===== src/rtl/log_test_clk_burst_if.sv =====
// Boundary-scan side bundle for the logic-test clock burst generator.
// The master drives the TAP strobe, mode and channel controls.
// The slave returns the gated test clocks and the burst status.
interface log_test_clk_burst_if #(
    parameter int N_CH  = 4,
    parameter int CNT_W = 8
);
    logic             Update_DR;
    logic             Mode;
    logic [N_CH-1:0]  From_BSC;
    logic [N_CH-1:0]  Ch_en;
    logic [CNT_W-1:0] Pulse_count;
    logic [N_CH-1:0]  Test_clk;
    logic             Busy;
    logic             Done;

    modport master (
        output Update_DR, Mode, From_BSC, Ch_en, Pulse_count,
        input  Test_clk, Busy, Done
    );

    modport slave (
        input  Update_DR, Mode, From_BSC, Ch_en, Pulse_count,
        output Test_clk, Busy, Done
    );
endinterface


===== src/rtl/log_test_clk_burst.sv =====
// Multi-channel logic-test clock generator.
// A rising edge of Update_DR, synchronised into TCK, launches a burst of
// Pulse_count single-cycle gate pulses spaced two TCK apart.  The gate is
// ANDed with each enabled channel's From_BSC clock.  In bypass mode every
// From_BSC bit passes straight through to Test_clk.
module log_test_clk_burst #(
    parameter int N_CH  = 4,
    parameter int CNT_W = 8
) (
    input logic              TCK,
    input logic              Reset,
    log_test_clk_burst_if.slave bus
);

    localparam logic [1:0] ST_IDLE  = 2'd0;
    localparam logic [1:0] ST_BURST = 2'd1;
    localparam logic [1:0] ST_DONE  = 2'd2;

    logic             s1;
    logic             s2;
    logic             s3;
    logic             rise;
    logic [1:0]       state;
    logic             gate;
    logic [CNT_W-1:0] rem;
    logic             done_r;

    // s1/s2 resolve metastability; s3 is the delayed copy for edge detection.
    assign rise = s2 & ~s3;

    // Three-flop shift of the asynchronous Update_DR strobe into TCK.
    always_ff @(posedge TCK or posedge Reset) begin
        if (Reset) begin
            s1 <= 1'b0;
            s2 <= 1'b0;
            s3 <= 1'b0;
        end else begin
            s1 <= bus.Update_DR;
            s2 <= s1;
            s3 <= s2;
        end
    end

    // Burst sequencer: gate alternates high/low until rem pulses are spent.
    always_ff @(posedge TCK or posedge Reset) begin
        if (Reset) begin
            state  <= ST_IDLE;
            gate   <= 1'b0;
            rem    <= '0;
            done_r <= 1'b0;
        end else begin
            case (state)
                ST_IDLE: begin
                    done_r <= 1'b0;
                    if (rise && bus.Mode) begin
                        if (bus.Pulse_count != '0) begin
                            state <= ST_BURST;
                            rem   <= bus.Pulse_count;
                            gate  <= 1'b1;
                        end else begin
                            // Zero-length burst still reports completion.
                            state  <= ST_DONE;
                            done_r <= 1'b1;
                        end
                    end
                end
                ST_BURST: begin
                    if (!bus.Mode) begin
                        // Leaving test mode discards the burst silently.
                        state <= ST_IDLE;
                        gate  <= 1'b0;
                        rem   <= '0;
                    end else if (gate) begin
                        gate <= 1'b0;
                        rem  <= rem - 1'b1;
                    end else if (rem != '0) begin
                        gate <= 1'b1;
                    end else begin
                        state  <= ST_DONE;
                        done_r <= 1'b1;
                    end
                end
                ST_DONE: begin
                    // Rises seen here are dropped; a fresh edge is required.
                    state  <= ST_IDLE;
                    done_r <= 1'b0;
                    gate   <= 1'b0;
                    rem    <= '0;
                end
                default: begin
                    state  <= ST_IDLE;
                    gate   <= 1'b0;
                    rem    <= '0;
                    done_r <= 1'b0;
                end
            endcase
        end
    end

    // Gate and Ch_en act immediately, so reset or masking cuts pulses at once.
    assign bus.Test_clk = bus.Mode ? (bus.From_BSC & bus.Ch_en & {N_CH{gate}})
                                   : bus.From_BSC;
    assign bus.Busy     = (state == ST_BURST);
    assign bus.Done     = done_r;

endmodule


===== src/flat_wrapper.sv =====
// flat-port wrapper written by rule: the top's interface ports become plain ports
module log_test_clk_burst_flat 
#(
    parameter int N_CH  = 4,
    parameter int CNT_W = 8
)
  (TCK, Reset, bus_Update_DR, bus_Mode, bus_From_BSC, bus_Ch_en, bus_Pulse_count, bus_Test_clk, bus_Busy, bus_Done);
  log_test_clk_burst_if #(.N_CH(N_CH), .CNT_W(CNT_W)) bus_i ();
  input logic TCK;
  input logic Reset;
  input wire logic [$bits(bus_i.Update_DR)-1:0] bus_Update_DR;
  input wire logic [$bits(bus_i.Mode)-1:0] bus_Mode;
  input wire logic [$bits(bus_i.From_BSC)-1:0] bus_From_BSC;
  input wire logic [$bits(bus_i.Ch_en)-1:0] bus_Ch_en;
  input wire logic [$bits(bus_i.Pulse_count)-1:0] bus_Pulse_count;
  output wire logic [$bits(bus_i.Test_clk)-1:0] bus_Test_clk;
  output wire logic [$bits(bus_i.Busy)-1:0] bus_Busy;
  output wire logic [$bits(bus_i.Done)-1:0] bus_Done;
  assign bus_i.Update_DR = bus_Update_DR;
  assign bus_i.Mode = bus_Mode;
  assign bus_i.From_BSC = bus_From_BSC;
  assign bus_i.Ch_en = bus_Ch_en;
  assign bus_i.Pulse_count = bus_Pulse_count;
  assign bus_Test_clk = bus_i.Test_clk;
  assign bus_Busy = bus_i.Busy;
  assign bus_Done = bus_i.Done;
  log_test_clk_burst #(.N_CH(N_CH), .CNT_W(CNT_W)) u_core (.TCK(TCK), .Reset(Reset), .bus(bus_i));
endmodule

===== config.mk =====
export PLATFORM = asap7
export DESIGN_NAME = log_test_clk_burst_flat
export DESIGN_NICKNAME = d
export VERILOG_FILES = /design/src/rtl/log_test_clk_burst_if.sv /design/src/rtl/log_test_clk_burst.sv /design/src/flat_wrapper.sv
export SDC_FILE = /design/constraint.sdc
export NUM_CORES = 1
export LEC_CHECK = 0
export BUFFER_PORTS_ARGS = -buffer_cell BUFx2_ASAP7_75t_R
export CAP_MARGIN = 10
export CELL_PAD_IN_SITES_DETAIL_PLACEMENT = 0
export CELL_PAD_IN_SITES_GLOBAL_PLACEMENT = 1
export CORE_MARGIN = 0.5
export CORE_UTILIZATION = 23
export CORNER = BC
export CTS_CLUSTER_DIAMETER = 5
export CTS_CLUSTER_SIZE = 24
export DETAILED_ROUTE_END_ITERATION = 7
export PLACE_DENSITY_LB_ADDON = 0.1
export SYNTH_ARGS = -nofsm -noshare
export SYNTH_HDL_FRONTEND = slang
export SYNTH_SLANG_ARGS = --single-unit

===== constraint.sdc =====
# times in ps, capacitances in fF
create_clock -name TCK -period 235 [get_ports TCK]
set_input_delay 11.75 -clock TCK [delete_from_list [all_inputs] [get_ports TCK]]
set_output_delay 11.75 -clock TCK [all_outputs]
set_load 1 [all_outputs]

After elaboration in Yosys (flattened, before gate mapping)

Index checks and enable logic that the tools add are counted.

Register bits after elaboration: 15
Output and inout bits: 6
Bits of input ports: 20

Bitwise operators: 4
Muxes and demuxes: 24
Add/subtract/negate cells: 1
Reductions and logical operators: 8
Equality and inequality tests: 9

Operators by type and width:

| kind                                                               | count |
|---|---|
| 8-bit 2-to-1 mux                                                   | 4 |
| 8-bit case mux with 2 select lines                                 | 1 |
| 8-bit nonzero test                                                 | 2 |
| 1-bit 2-to-1 mux                                                   | 10 |
| 2-bit 2-to-1 mux                                                   | 5 |
| 3-bit AND reduction                                                | 3 |
| 4-bit bitwise AND                                                  | 2 |
| 8-bit by 1-bit subtractor with 8-bit output, second input constant | 1 |
| 2-bit != test, second input constant                               | 3 |
| 3-bit != test, second input constant                               | 2 |
| 4-bit 2-to-1 mux                                                   | 1 |
| 2-bit by 1-bit != test with 1-bit output, second input constant    | 2 |
| 1-bit case mux with 2 select lines                                 | 2 |
| 2-bit case mux with 2 select lines                                 | 1 |
| 3-bit by 2-bit != test with 1-bit output, second input constant    | 1 |
| 2-bit by 1-bit == test with 1-bit output, second input constant    | 1 |
| 2-bit logical NOT                                                  | 1 |
| 2-bit AND reduction                                                | 1 |
| 1-bit bitwise AND                                                  | 1 |
| 1-bit logical AND                                                  | 1 |
| 1-bit inverter                                                     | 1 |

Logic depth before layout (Yosys ltp)

Gate-level depths: netlist (run 1).

Word-level depth: 5
Gate-level depth with buffers: 6
Gate-level depth less buffers: 5

Worst setup path after synthesis (run 1)

Ideal clock, no wire load.

Path kind: register to register
From: register u_core.rem[0]
To: register u_core.done_r, in the netlist u_core.bus.Done
Path slack: 56.1 ps
Clock period less this slack: 178.9 ps
Arrival: 164.2 ps
Buffers on the path: 0
Cell stages (with the launch flop): 6
Setup time: 14.7 ps
Path through: DFFASRHQNx1 -> AND5x1 -> AND3x1 -> AND4x1 -> AO21x1 -> AO21x1

Cells in the longest elaborated chain, start to end: 3

Ends and longest elaborated chain:

| item                                 | line                     | text |
|---|---|---|
| start: declaration                   | log_test_clk_burst.sv:25 | `logic [CNT_W-1:0] rem;` |
| start signal: assignment             | log_test_clk_burst.sv:58 | `rem <= bus.Pulse_count;` |
| start signal: assignment             | log_test_clk_burst.sv:75 | `rem <= rem - 1'b1;` |
| 8-bit nonzero test                   | log_test_clk_burst.sv:76 | `end else if (rem != '0) begin` |
| 2-bit != test (no source line)       | --                       |  |
| 3-bit AND reduction (no source line) | --                       |  |
| end signal: assignment               | log_test_clk_burst.sv:80 | `done_r <= 1'b1;` |
| end signal: assignment               | log_test_clk_burst.sv:86 | `done_r <= 1'b0;` |
| end signal: assignment               | log_test_clk_burst.sv:94 | `done_r <= 1'b0;` |
| end: declaration                     | log_test_clk_burst.sv:26 | `logic done_r;` |

Every way passes these cells.
A chain may end at the register's enable or synchronous reset.

Worst setup path after layout (run 1)

Ends and elaborated chain as after synthesis.

==> run metrics, run 1 <==
period utilization=between 80% and 90%; sequential share of the synthesized area=44.6%; slew margin rel.=between 70% and 80%; area delta synth->final=37.3%; Yosys reg bits=15; I/O pin total=26; grt total ovfl=0; Synth Area per Inst=0.143 um2; area of the core=between 50 and 60 um2; Die W=8.45 um; Iteration-0 DRC Markers=4; Worst Setup End Kind=flop; DR vias=about 1.1k; Clock Sink Count=15; ys flop type=DFFASRHQNx1; Hold Fails Final Rpt=0; largest net degree at the start of global routing=16; Final Skew=around 2.1 ps; Max VDD drop=about 1800 uV; clock root buffer=BUFx2; # setup viols final=0; final antenna-violating net count=0; hold endpoint=u_core.rem[1]; commonest non-fill, non-tap cell in the layout=BUFx2; Hold Startpoint=bus_Pulse_count[1]; vias in the first global route=between 900 and 1k; Slew Limit Fails=0; Distinct cells, synth=23; Fillers=a little under 300; WL/cell=between 1 and 1.5 um; total power per unit cell area=around 15000 mW/mm2; leakage power=7.42 nW; fin util=32.5%; crit path time final=196 ps; largest family of logic cells by synthesized area=compound AO/OA/AOI/OAI gates; WP data arrival=approximately 210 ps; Post-Place Cells=approximately 180; Synth Warn #=1; count of input and output buffers=25; placed standard-cell area=roughly 17 um2; first-pass GRT wire length=439 um; area share of fa/ha/maj cells after synthesis=0%; reg2reg start=u_core.rem[0]; CTS buffer count=3; FFs w/ async S/R, synth=100%; critical path peak fanout=7; post-DR vias/cell=around 5.7; starting density of the core=a little under a quarter; fin cells=slightly below 200; fmax=around 5000 MHz; complex-gate fraction of the synthesized area=approximately a third; final RePlAce weighted congestion=0.482; Nets=160; CTS tree=done; clk slew on worst S/H paths=20 ps; Clock Path Buffers=2; RSZ-0062 raised after global routing=false; worst reg2reg path depth=5; worst-skew pair later-pin latency=32 ps; CTS HTree Levels=1; worst path required time=between 200 and 300 ps; setup TNS=0 ps; flop2flop setup slack=just under 40 ps; floorplan row count=27; hold path depth=4; Pre-antenna DRT Iters=2; gr usage total=under 10%; hpwl dp=~220 um; design area=between 15 and 20 um2; antenna cells=0; Die ar.=just over 70 um2; outcome=completed; # DRC=0; post-synthesis xor/xnor area fraction=0%; cell area after synthesis=between 10 and 15 um2; actual slew at the worst max-slew pin=~96 ps; CP Launch Type=flop; Critical R2R Capture=u_core.bus.Done; commonest cells after routing, fill and taps aside=BUFx2, DFFASRHQNx1, TIEHIx1; Gate Count Post-Synth=89; worst setup margin=around 40 ps; Post-CTS Setup Repair Bufs=0; total of max-cap violations=0; final WL=between 200 and 300 um; pre-CTS WS=44.1 ps; WS Path Type=reg2reg; proportion of layout cells with a drive suffix above 1=approximately 37%; simple-gate share of the synthesized area=approximately 17%; Die Ht=roughly 8.4 um; Hold Path Class=in2reg
[kinds of logic (layout without fill, tap and decap cells)]
| kind of cell | Yosys count | in the layout |
|---|---|---|
| AO/OA/AOI/OAI | 35 | 35 |
| AND/OR/NAND/NOR | 23 | 23 |
| flip-flops | 15 | 15 |
| buffers and inverters | 15 | 51 |
| other | 1 | 15 |
[final cells by class]
cell class              count  area, um2  share of cell area, %
multi-input cells          58       6.27                   35.8
tie cells                  15      0.656                   3.75
flip-flops and latches     15       5.69                   32.5
well taps                  54       1.57                   8.99
repair buffers             33       2.42                   13.8
clock buffers               4      0.292                   1.67
inverters                  14      0.612                   3.50
[report_power, final]
| group | leakage (nW) | switching [mW] | total (mW) | internal [mW] |
|---|---|---|---|---|
| clock | 0.174 | 0.0315 | 0.0542 | 0.0227 |
| sequential | 1.70 | 0.0220 | 0.124 | 0.102 |
| combinational | 5.54 | 0.0459 | 0.0905 | 0.0446 |
| total | 7.42 | 0.0995 | 0.269 | 0.169 |
[state kept, by name, indices dropped and copies added, names as in the netlist]
signal and cells:
u_core.state 2, u_core.rem 8, u_core.gate 1, u_core.bus.Done 1, u_core.s2 1, u_core.s3 1, u_core.s1 1
[layer usage]
layer	vias up	part of all wire, %	track usage [%]	routed length, um
M1	416	-	-	-
M2	610	37	10.6	101
M3	58	51	10.8	141
M4	14	9.4	1.50	26
M5	0	2.5	1.70	7
M6	0	0	0	0
M7	-	0	0	0
[Yosys cell counts (2+ instances only)]
library cell / number / area share [%]
DFFASRHQNx1: 15 / 45
AO21x1: 10 / 6.9
INVx1: 14 / 4.8
AND2x2: 7 / 4.8
OA211x2: 5 / 4.6
AOI22x1: 3 / 3.4
AND3x1: 7 / 4.8
NAND2x1: 2 / 1.4
AO32x1: 6 / 5.5
OAI22x1: 7 / 8.0
[what timing repair did]
action	in CTS	in global routing
hold buffers	7	0
resized for setup	0	0
hold endpoints to repair	14	0
[worst max-delay path by stage]
stage / to / from
after floorplan: u_core.bus.Done / u_core.rem[0]
after global placement: u_core.bus.Done / u_core.rem[0]
after detailed placement: u_core.bus.Done / u_core.rem[0]
after CTS: u_core.bus.Done / u_core.rem[0]
after global routing: u_core.bus.Done / u_core.rem[0]
final: u_core.bus.Done / u_core.rem[0]
[stage by stage]
step / hold slack [ps] / power [mW]
6_report: 3.17 / 0.269
5_1_grt: 2.33 / 0.279
4_1_cts: 2.22 / 0.272
3_5_place_dp: 12.9 / 0.215
3_3_place_gp: 12.9 / 0.216
2_1_floorplan: 1.78 / 0.194
[critical path: stages, from the launching register on]
cell,delay [ps]
DFFASRHQNx1,57
AND5x1,40
AND3x1,32
AND4x1,24
AO21x1,15
AO21x1,13
No activity file was read; power rests on OpenSTA's default activity.
==> inputs of run 2 (changes only) <==
==> constraint.sdc (replaced) <==
# times in ps, capacitances in fF
create_clock -name TCK -period 205 [get_ports TCK]
set_input_delay 10.25 -clock TCK [delete_from_list [all_inputs] [get_ports TCK]]
set_output_delay 10.25 -clock TCK [all_outputs]
set_load 1 [all_outputs]
==> run metrics, run 2 (same netlist as run 1, synthesis figures left out) <==
CP Cell Sequence=AND5x1 > AND3x1 > AND4x1 > AO21x1 > AO21x1 (unchanged); worst path required time=225 ps (was 254 ps); Post-CTS Setup Repair Bufs=0 (unchanged); CP Launch Type=flop (unchanged); post-DR vias/cell=5.71 (was 5.69); worst setup path start=u_core.rem[1] (was u_core.rem[0]); commonest non-fill, non-tap cell in the layout=BUFx2 (unchanged); # setup viols final=0 (unchanged); Die W=8.45 um (unchanged); Critical R2R Capture=u_core.bus.Done (unchanged); Die ar.=71.4 um2 (unchanged); Hold Fails Final Rpt=0 (unchanged); Fillers=297 (unchanged); final antenna-violating net count=0 (unchanged); WP data arrival=208 ps (was 215 ps); fin cells=196 (was 193); CTS buffer count=3 (unchanged); CTS HTree Levels=1 (unchanged); actual slew at the worst max-slew pin=98.8 ps (was 95.6 ps); WL/cell=1.67 um (was 1.43 um); clk slew on worst S/H paths=22 ps (was 20 ps); hpwl dp=248 um (was 215 um); most used cell, CP=AO21x1 (unchanged); vias in the first global route=1064 (was 999); slew margin rel.=69.1% (was 70.1%); Clock Sink Count=15 (unchanged); Hold Path Class=in2reg (unchanged); period utilization=91.8% (was 83.2%); Worst Setup End Kind=flop (unchanged); Top Registers=u_core.rem: 8 flops, u_core.state: 2 flops (unchanged); Slowest-stage cell, CP=DFFASRHQNx1 (unchanged); area of the core=53.9 um2 (unchanged); grt total ovfl=0 (unchanged); area delta synth->final=39.2% (was 37.3%); flop2flop setup slack=17 ps (was 39 ps); M2 Routed Length=135 um (was 101 um); final RePlAce weighted congestion=0.481 (was 0.482); Power, Total=0.317 mW (was 0.269 mW); proportion of layout cells with a drive suffix above 1=38.7% (was 37.4%); Nets=163 (was 160); RSZ-0062 raised after global routing=false (unchanged); design area=17.8 um2 (was 17.5 um2); placed standard-cell area=16.9 um2 (was 16.7 um2); final hold slack=0.835 ps (was 3.17 ps); CP max stage delay=54 ps (was 57 ps); crit path time final=188 ps (was 196 ps); setup TNS=0 ps (unchanged); fin util=32.9% (was 32.5%); WL M3=157 um (was 141 um); Slew Limit Fails=0 (unchanged); fmax=5320 MHz (was 5110 MHz); total power per unit cell area=17800 mW/mm2 (was 15300 mW/mm2); clock root buffer=BUFx2 (unchanged); pre-CTS WS=19.8 ps (was 44.1 ps); antenna cells=0 (unchanged); worst-skew pair later-pin latency=33 ps (was 32 ps); critical path peak fanout=6 (was 7); Final Skew=3.04 ps (was 2.11 ps); M4 Routed Length=24 um (was 26 um); DR vias=1120 (was 1098); I/O pin total=26 (unchanged); Iteration-0 DRC Markers=21 (was 4); starting density of the core=23.7% (unchanged); Post-Place Cells=184 (was 182); WS Path Type=reg2reg (unchanged); total of max-cap violations=0 (unchanged); floorplan row count=27 (unchanged); Clock Path Buffers=2 (unchanged); Pre-antenna DRT Iters=2 (unchanged); commonest cells after routing, fill and taps aside=BUFx2, DFFASRHQNx1, TIEHIx1 (unchanged); reg2reg start=u_core.rem[1] (was u_core.rem[0]); largest net degree at the start of global routing=16 (unchanged); first-pass GRT wire length=515 um (was 439 um); CTS tree=done (unchanged); Die Ht=8.45 um (unchanged); outcome=completed (unchanged); Max VDD drop=2970 uV (was 1790 uV); Reg with most FFs=u_core.rem (unchanged); gr usage total=6.17% (was 5.09%); Largest register FFs=8 (unchanged); worst setup margin=16.9 ps (was 39.5 ps); CP endpoint=u_core.bus.Done (unchanged); final WL=327 um (was 276 um); # DRC=0 (unchanged); count of input and output buffers=25 (unchanged); worst reg2reg path depth=5 (unchanged); leakage power=7.61 nW (was 7.42 nW)
[run 2: per-layer routing]
layer / up-vias / track usage (%) / share of wire [%]
M1: 422 / - / -
M2: 625 / 14.1 / 41
M3: 59 / 12.0 / 48
M4: 14 / 1.74 / 7.3
M5: 0 / 2.27 / 2.8
M6: 0 / 0 / 0
M7: - / 0 / 0
[run 2: worst max-delay path, delay by kind of cell (launching register included)]
| family | cells | cell delay [ps] |
|---|---|---|
| DFF | 1 | 54 |
| AOI/OAI and AO/OA | 2 | 26 |
| and+or+nand+nor | 3 | 94 |
[run 2: layout make-up]
type	instances	area (um2)	area share (%)
flip-flops and latches	15	5.69	32.0
tie cells	15	0.656	3.69
multi-input cells	58	6.27	35.3
clock buffers	4	0.292	1.64
well taps	54	1.57	8.87
inverters	14	0.612	3.45
repair buffers	36	2.67	15.0
[run 2: how the worst min path moves through the flow]
stage / start / endpoint / slack (ps) / cells past startpoint
CTS: bus_Pulse_count[7] / u_core.rem[7] / 0.2 / 4
detailed placement: bus_Update_DR / u_core.s1 / 11 / 1
floorplan: bus_Update_DR / u_core.s1 / 0.3 / 0
global route: bus_Pulse_count[7] / u_core.rem[7] / 0.7 / 4
finish: bus_Pulse_count[7] / u_core.rem[7] / 0.8 / 4
global placement: bus_Update_DR / u_core.s1 / 11 / 1
[run 2: power by group]
group	leakage (nW)	internal, mW	switching (mW)
sequential	1.70	0.117	0.0235
clock	0.174	0.0261	0.0383
combinational	5.74	0.0551	0.0571
[run 2: repair_timing]
action | 4_1_cts | 5_1_grt
hold buffers | 8 | 0
gates resized for setup | 0 | 0
hold endpoints to repair | 20 | 0
==> inputs of run 3 (changes only) <==
--- a/config.mk
+++ b/config.mk
@@ -16,6 +16,7 @@
 export CTS_CLUSTER_SIZE = 24
 export DETAILED_ROUTE_END_ITERATION = 7
 export PLACE_DENSITY_LB_ADDON = 0.1
+export REMOVE_ABC_BUFFERS = 1
 export SYNTH_ARGS = -nofsm -noshare
 export SYNTH_HDL_FRONTEND = slang
 export SYNTH_SLANG_ARGS = --single-unit
==> run metrics, run 3 (same netlist as run 1, synthesis figures left out) <==
fmax=5330 MHz (was 5320 MHz); Hold Fails Final Rpt=0 (unchanged); fin cells=195 (was 196); Max VDD drop=2870 uV (was 2970 uV); DR vias=1141 (was 1120); part of the power in registers=44.7% (was 44.3%); WP data arrival=207 ps (was 208 ps); starting density of the core=23.7% (unchanged); clk slew on worst S/H paths=20 ps (was 22 ps); Clock power frac=19.5% (was 20.3%); commonest cells after routing, fill and taps aside=BUFx2, DFFASRHQNx1, TIEHIx1 (unchanged); NetSw=0.117 mW (was 0.119 mW); CP Launch Type=flop (unchanged); cts repair resizes=0 (unchanged); antenna cells=0 (unchanged); final RePlAce weighted congestion=0.502 (was 0.481); Iteration-0 DRC Markers=24 (was 21); CTS buffer count=3 (unchanged); I/O pin total=26 (unchanged); Fillers=278 (was 297); Die W=8.45 um (unchanged); Top Registers=u_core.rem: 8 flops, u_core.state: 2 flops (unchanged); Die Ht=8.45 um (unchanged); Slew Limit Fails=0 (unchanged); most used cell, CP=AO21x1 (unchanged); P_int=0.198 mW (about the same); leakage power=7.57 nW (was 7.61 nW); Post-CTS Setup Repair Bufs=0 (unchanged); critical path peak fanout=6 (unchanged); Slowest-stage cell, CP=DFFASRHQNx1 (unchanged); pre-CTS WS=19.3 ps (was 19.8 ps); hpwl dp=248 um (about the same); final WL=318 um (was 327 um); outcome=completed (unchanged); design area=17.7 um2 (was 17.8 um2); vias in the first global route=1023 (was 1064); gr usage total=5.80% (was 6.17%); first-pass GRT wire length=490 um (was 515 um); Logic pwr share=35.7% (was 35.4%); post-DR vias/cell=5.85 (was 5.71); worst-skew pair later-pin latency=32 ps (was 33 ps); area of the multi-input gates=6.27 um2 (unchanged); Largest register FFs=8 (unchanged); setup TNS=0 ps (unchanged); # DRC=0 (unchanged); final antenna-violating net count=0 (unchanged); switch share=37.2% (was 37.5%); flop2flop setup slack=17 ps (about the same); sequential cell area=5.69 um2 (unchanged); RSZ-0062 raised after global routing=false (unchanged); Power, Total=0.315 mW (was 0.317 mW); Die ar.=71.4 um2 (unchanged); grt total ovfl=0 (unchanged); period utilization=91.6% (was 91.8%); # setup viols final=0 (unchanged); CTS Hold Bufs=7 (was 8); clock root buffer=BUFx2 (unchanged); Post-Place Cells=184 (unchanged); Hold Path Class=in2reg (unchanged); CTS tree=done (unchanged); count of input and output buffers=25 (unchanged); proportion of layout cells with a drive suffix above 1=38.3% (was 38.7%); Clock Sink Count=15 (unchanged); crit path time final=188 ps (about the same); largest net degree at the start of global routing=16 (unchanged); CP max stage delay=55 ps (was 54 ps); WL/cell=1.63 um (was 1.67 um); worst setup margin=17.2 ps (was 16.9 ps); total of max-cap violations=0 (unchanged); Worst Path Buf+Inv=0 (unchanged); Reg with most FFs=u_core.rem (unchanged); Final Skew=2.36 ps (was 3.04 ps); commonest non-fill, non-tap cell in the layout=BUFx2 (unchanged); CTS HTree Levels=1 (unchanged); CP Cell Sequence=AND5x1 > AND3x1 > AND4x1 > AO21x1 > AO21x1 (unchanged); Pre-antenna DRT Iters=2 (unchanged); total power per unit cell area=17800 mW/mm2 (about the same); Nets=162 (was 163); area of the core=53.9 um2 (unchanged); Worst Setup End Kind=flop (unchanged); worst path required time=225 ps (about the same); floorplan row count=27 (unchanged); WS Path Type=reg2reg (unchanged); cell family contributing the most delay on the critical path=simple AND/OR/NAND/NOR gates (unchanged); fin util=32.8% (was 32.9%); area delta synth->final=38.6% (was 39.2%); slew margin rel.=69.9% (was 69.1%); actual slew at the worst max-slew pin=96.4 ps (was 98.8 ps); Clock Path Buffers=2 (unchanged); placed standard-cell area=16.9 um2 (unchanged); final hold slack=1.62 ps (was 0.835 ps)
run 3: cell count changes in the layout (fill, tap and decap cells not counted), sizes merged:
cell | previous run | this run
BUF | 40 | 39
run 3: final timing paths:
kind,start,endpoint,cells past startpoint
max in group asynchronous,Reset,u_core.rem[1],3
min in group asynchronous,Reset,u_core.rem[2],3
worst min-delay path,bus_Pulse_count[7],u_core.rem[7],4
worst max register to register,u_core.rem[1],u_core.bus.Done,5
worst min register to register,u_core.s2,u_core.s3,1
worst max-delay path,u_core.rem[1],u_core.bus.Done,5
run 3: final cells by class:
type / instances / area share [%]
clock buffers: 4 / 1.65
inverters: 14 / 3.46
multi-input cells: 58 / 35.4
flip-flops and latches: 15 / 32.2
well taps: 54 / 8.90
tie cells: 15 / 3.71
repair buffers: 35 / 14.7
run 3: power groups by stage:
stage | logic (mW) | registers (mW) | clock network, mW
after global routing | 0.117 | 0.142 | 0.0667
after detailed placement | 0.109 | 0.143 | 0
after CTS | 0.112 | 0.140 | 0.0642
after global placement | 0.109 | 0.143 | 0
after floorplan | 0.0801 | 0.141 | 0
final | 0.112 | 0.141 | 0.0615
run 3: worst min-delay path, stage by stage:
cell,delay [ps]
BUFx2,11
AO32x1,13
INVx1,6
OAI22x1,6
run 3: layer usage:
| layer | part of all wire (%) | track usage (%) | routed length, um |
|---|---|---|---|
| M7 | 0 | 0 | 0 |
| M6 | 0 | 0 | 0 |
| M5 | 2.8 | 1.45 | 9 |
| M4 | 8.8 | 2.22 | 28 |
| M3 | 49 | 11.5 | 156 |
| M2 | 39 | 13.0 | 124 |
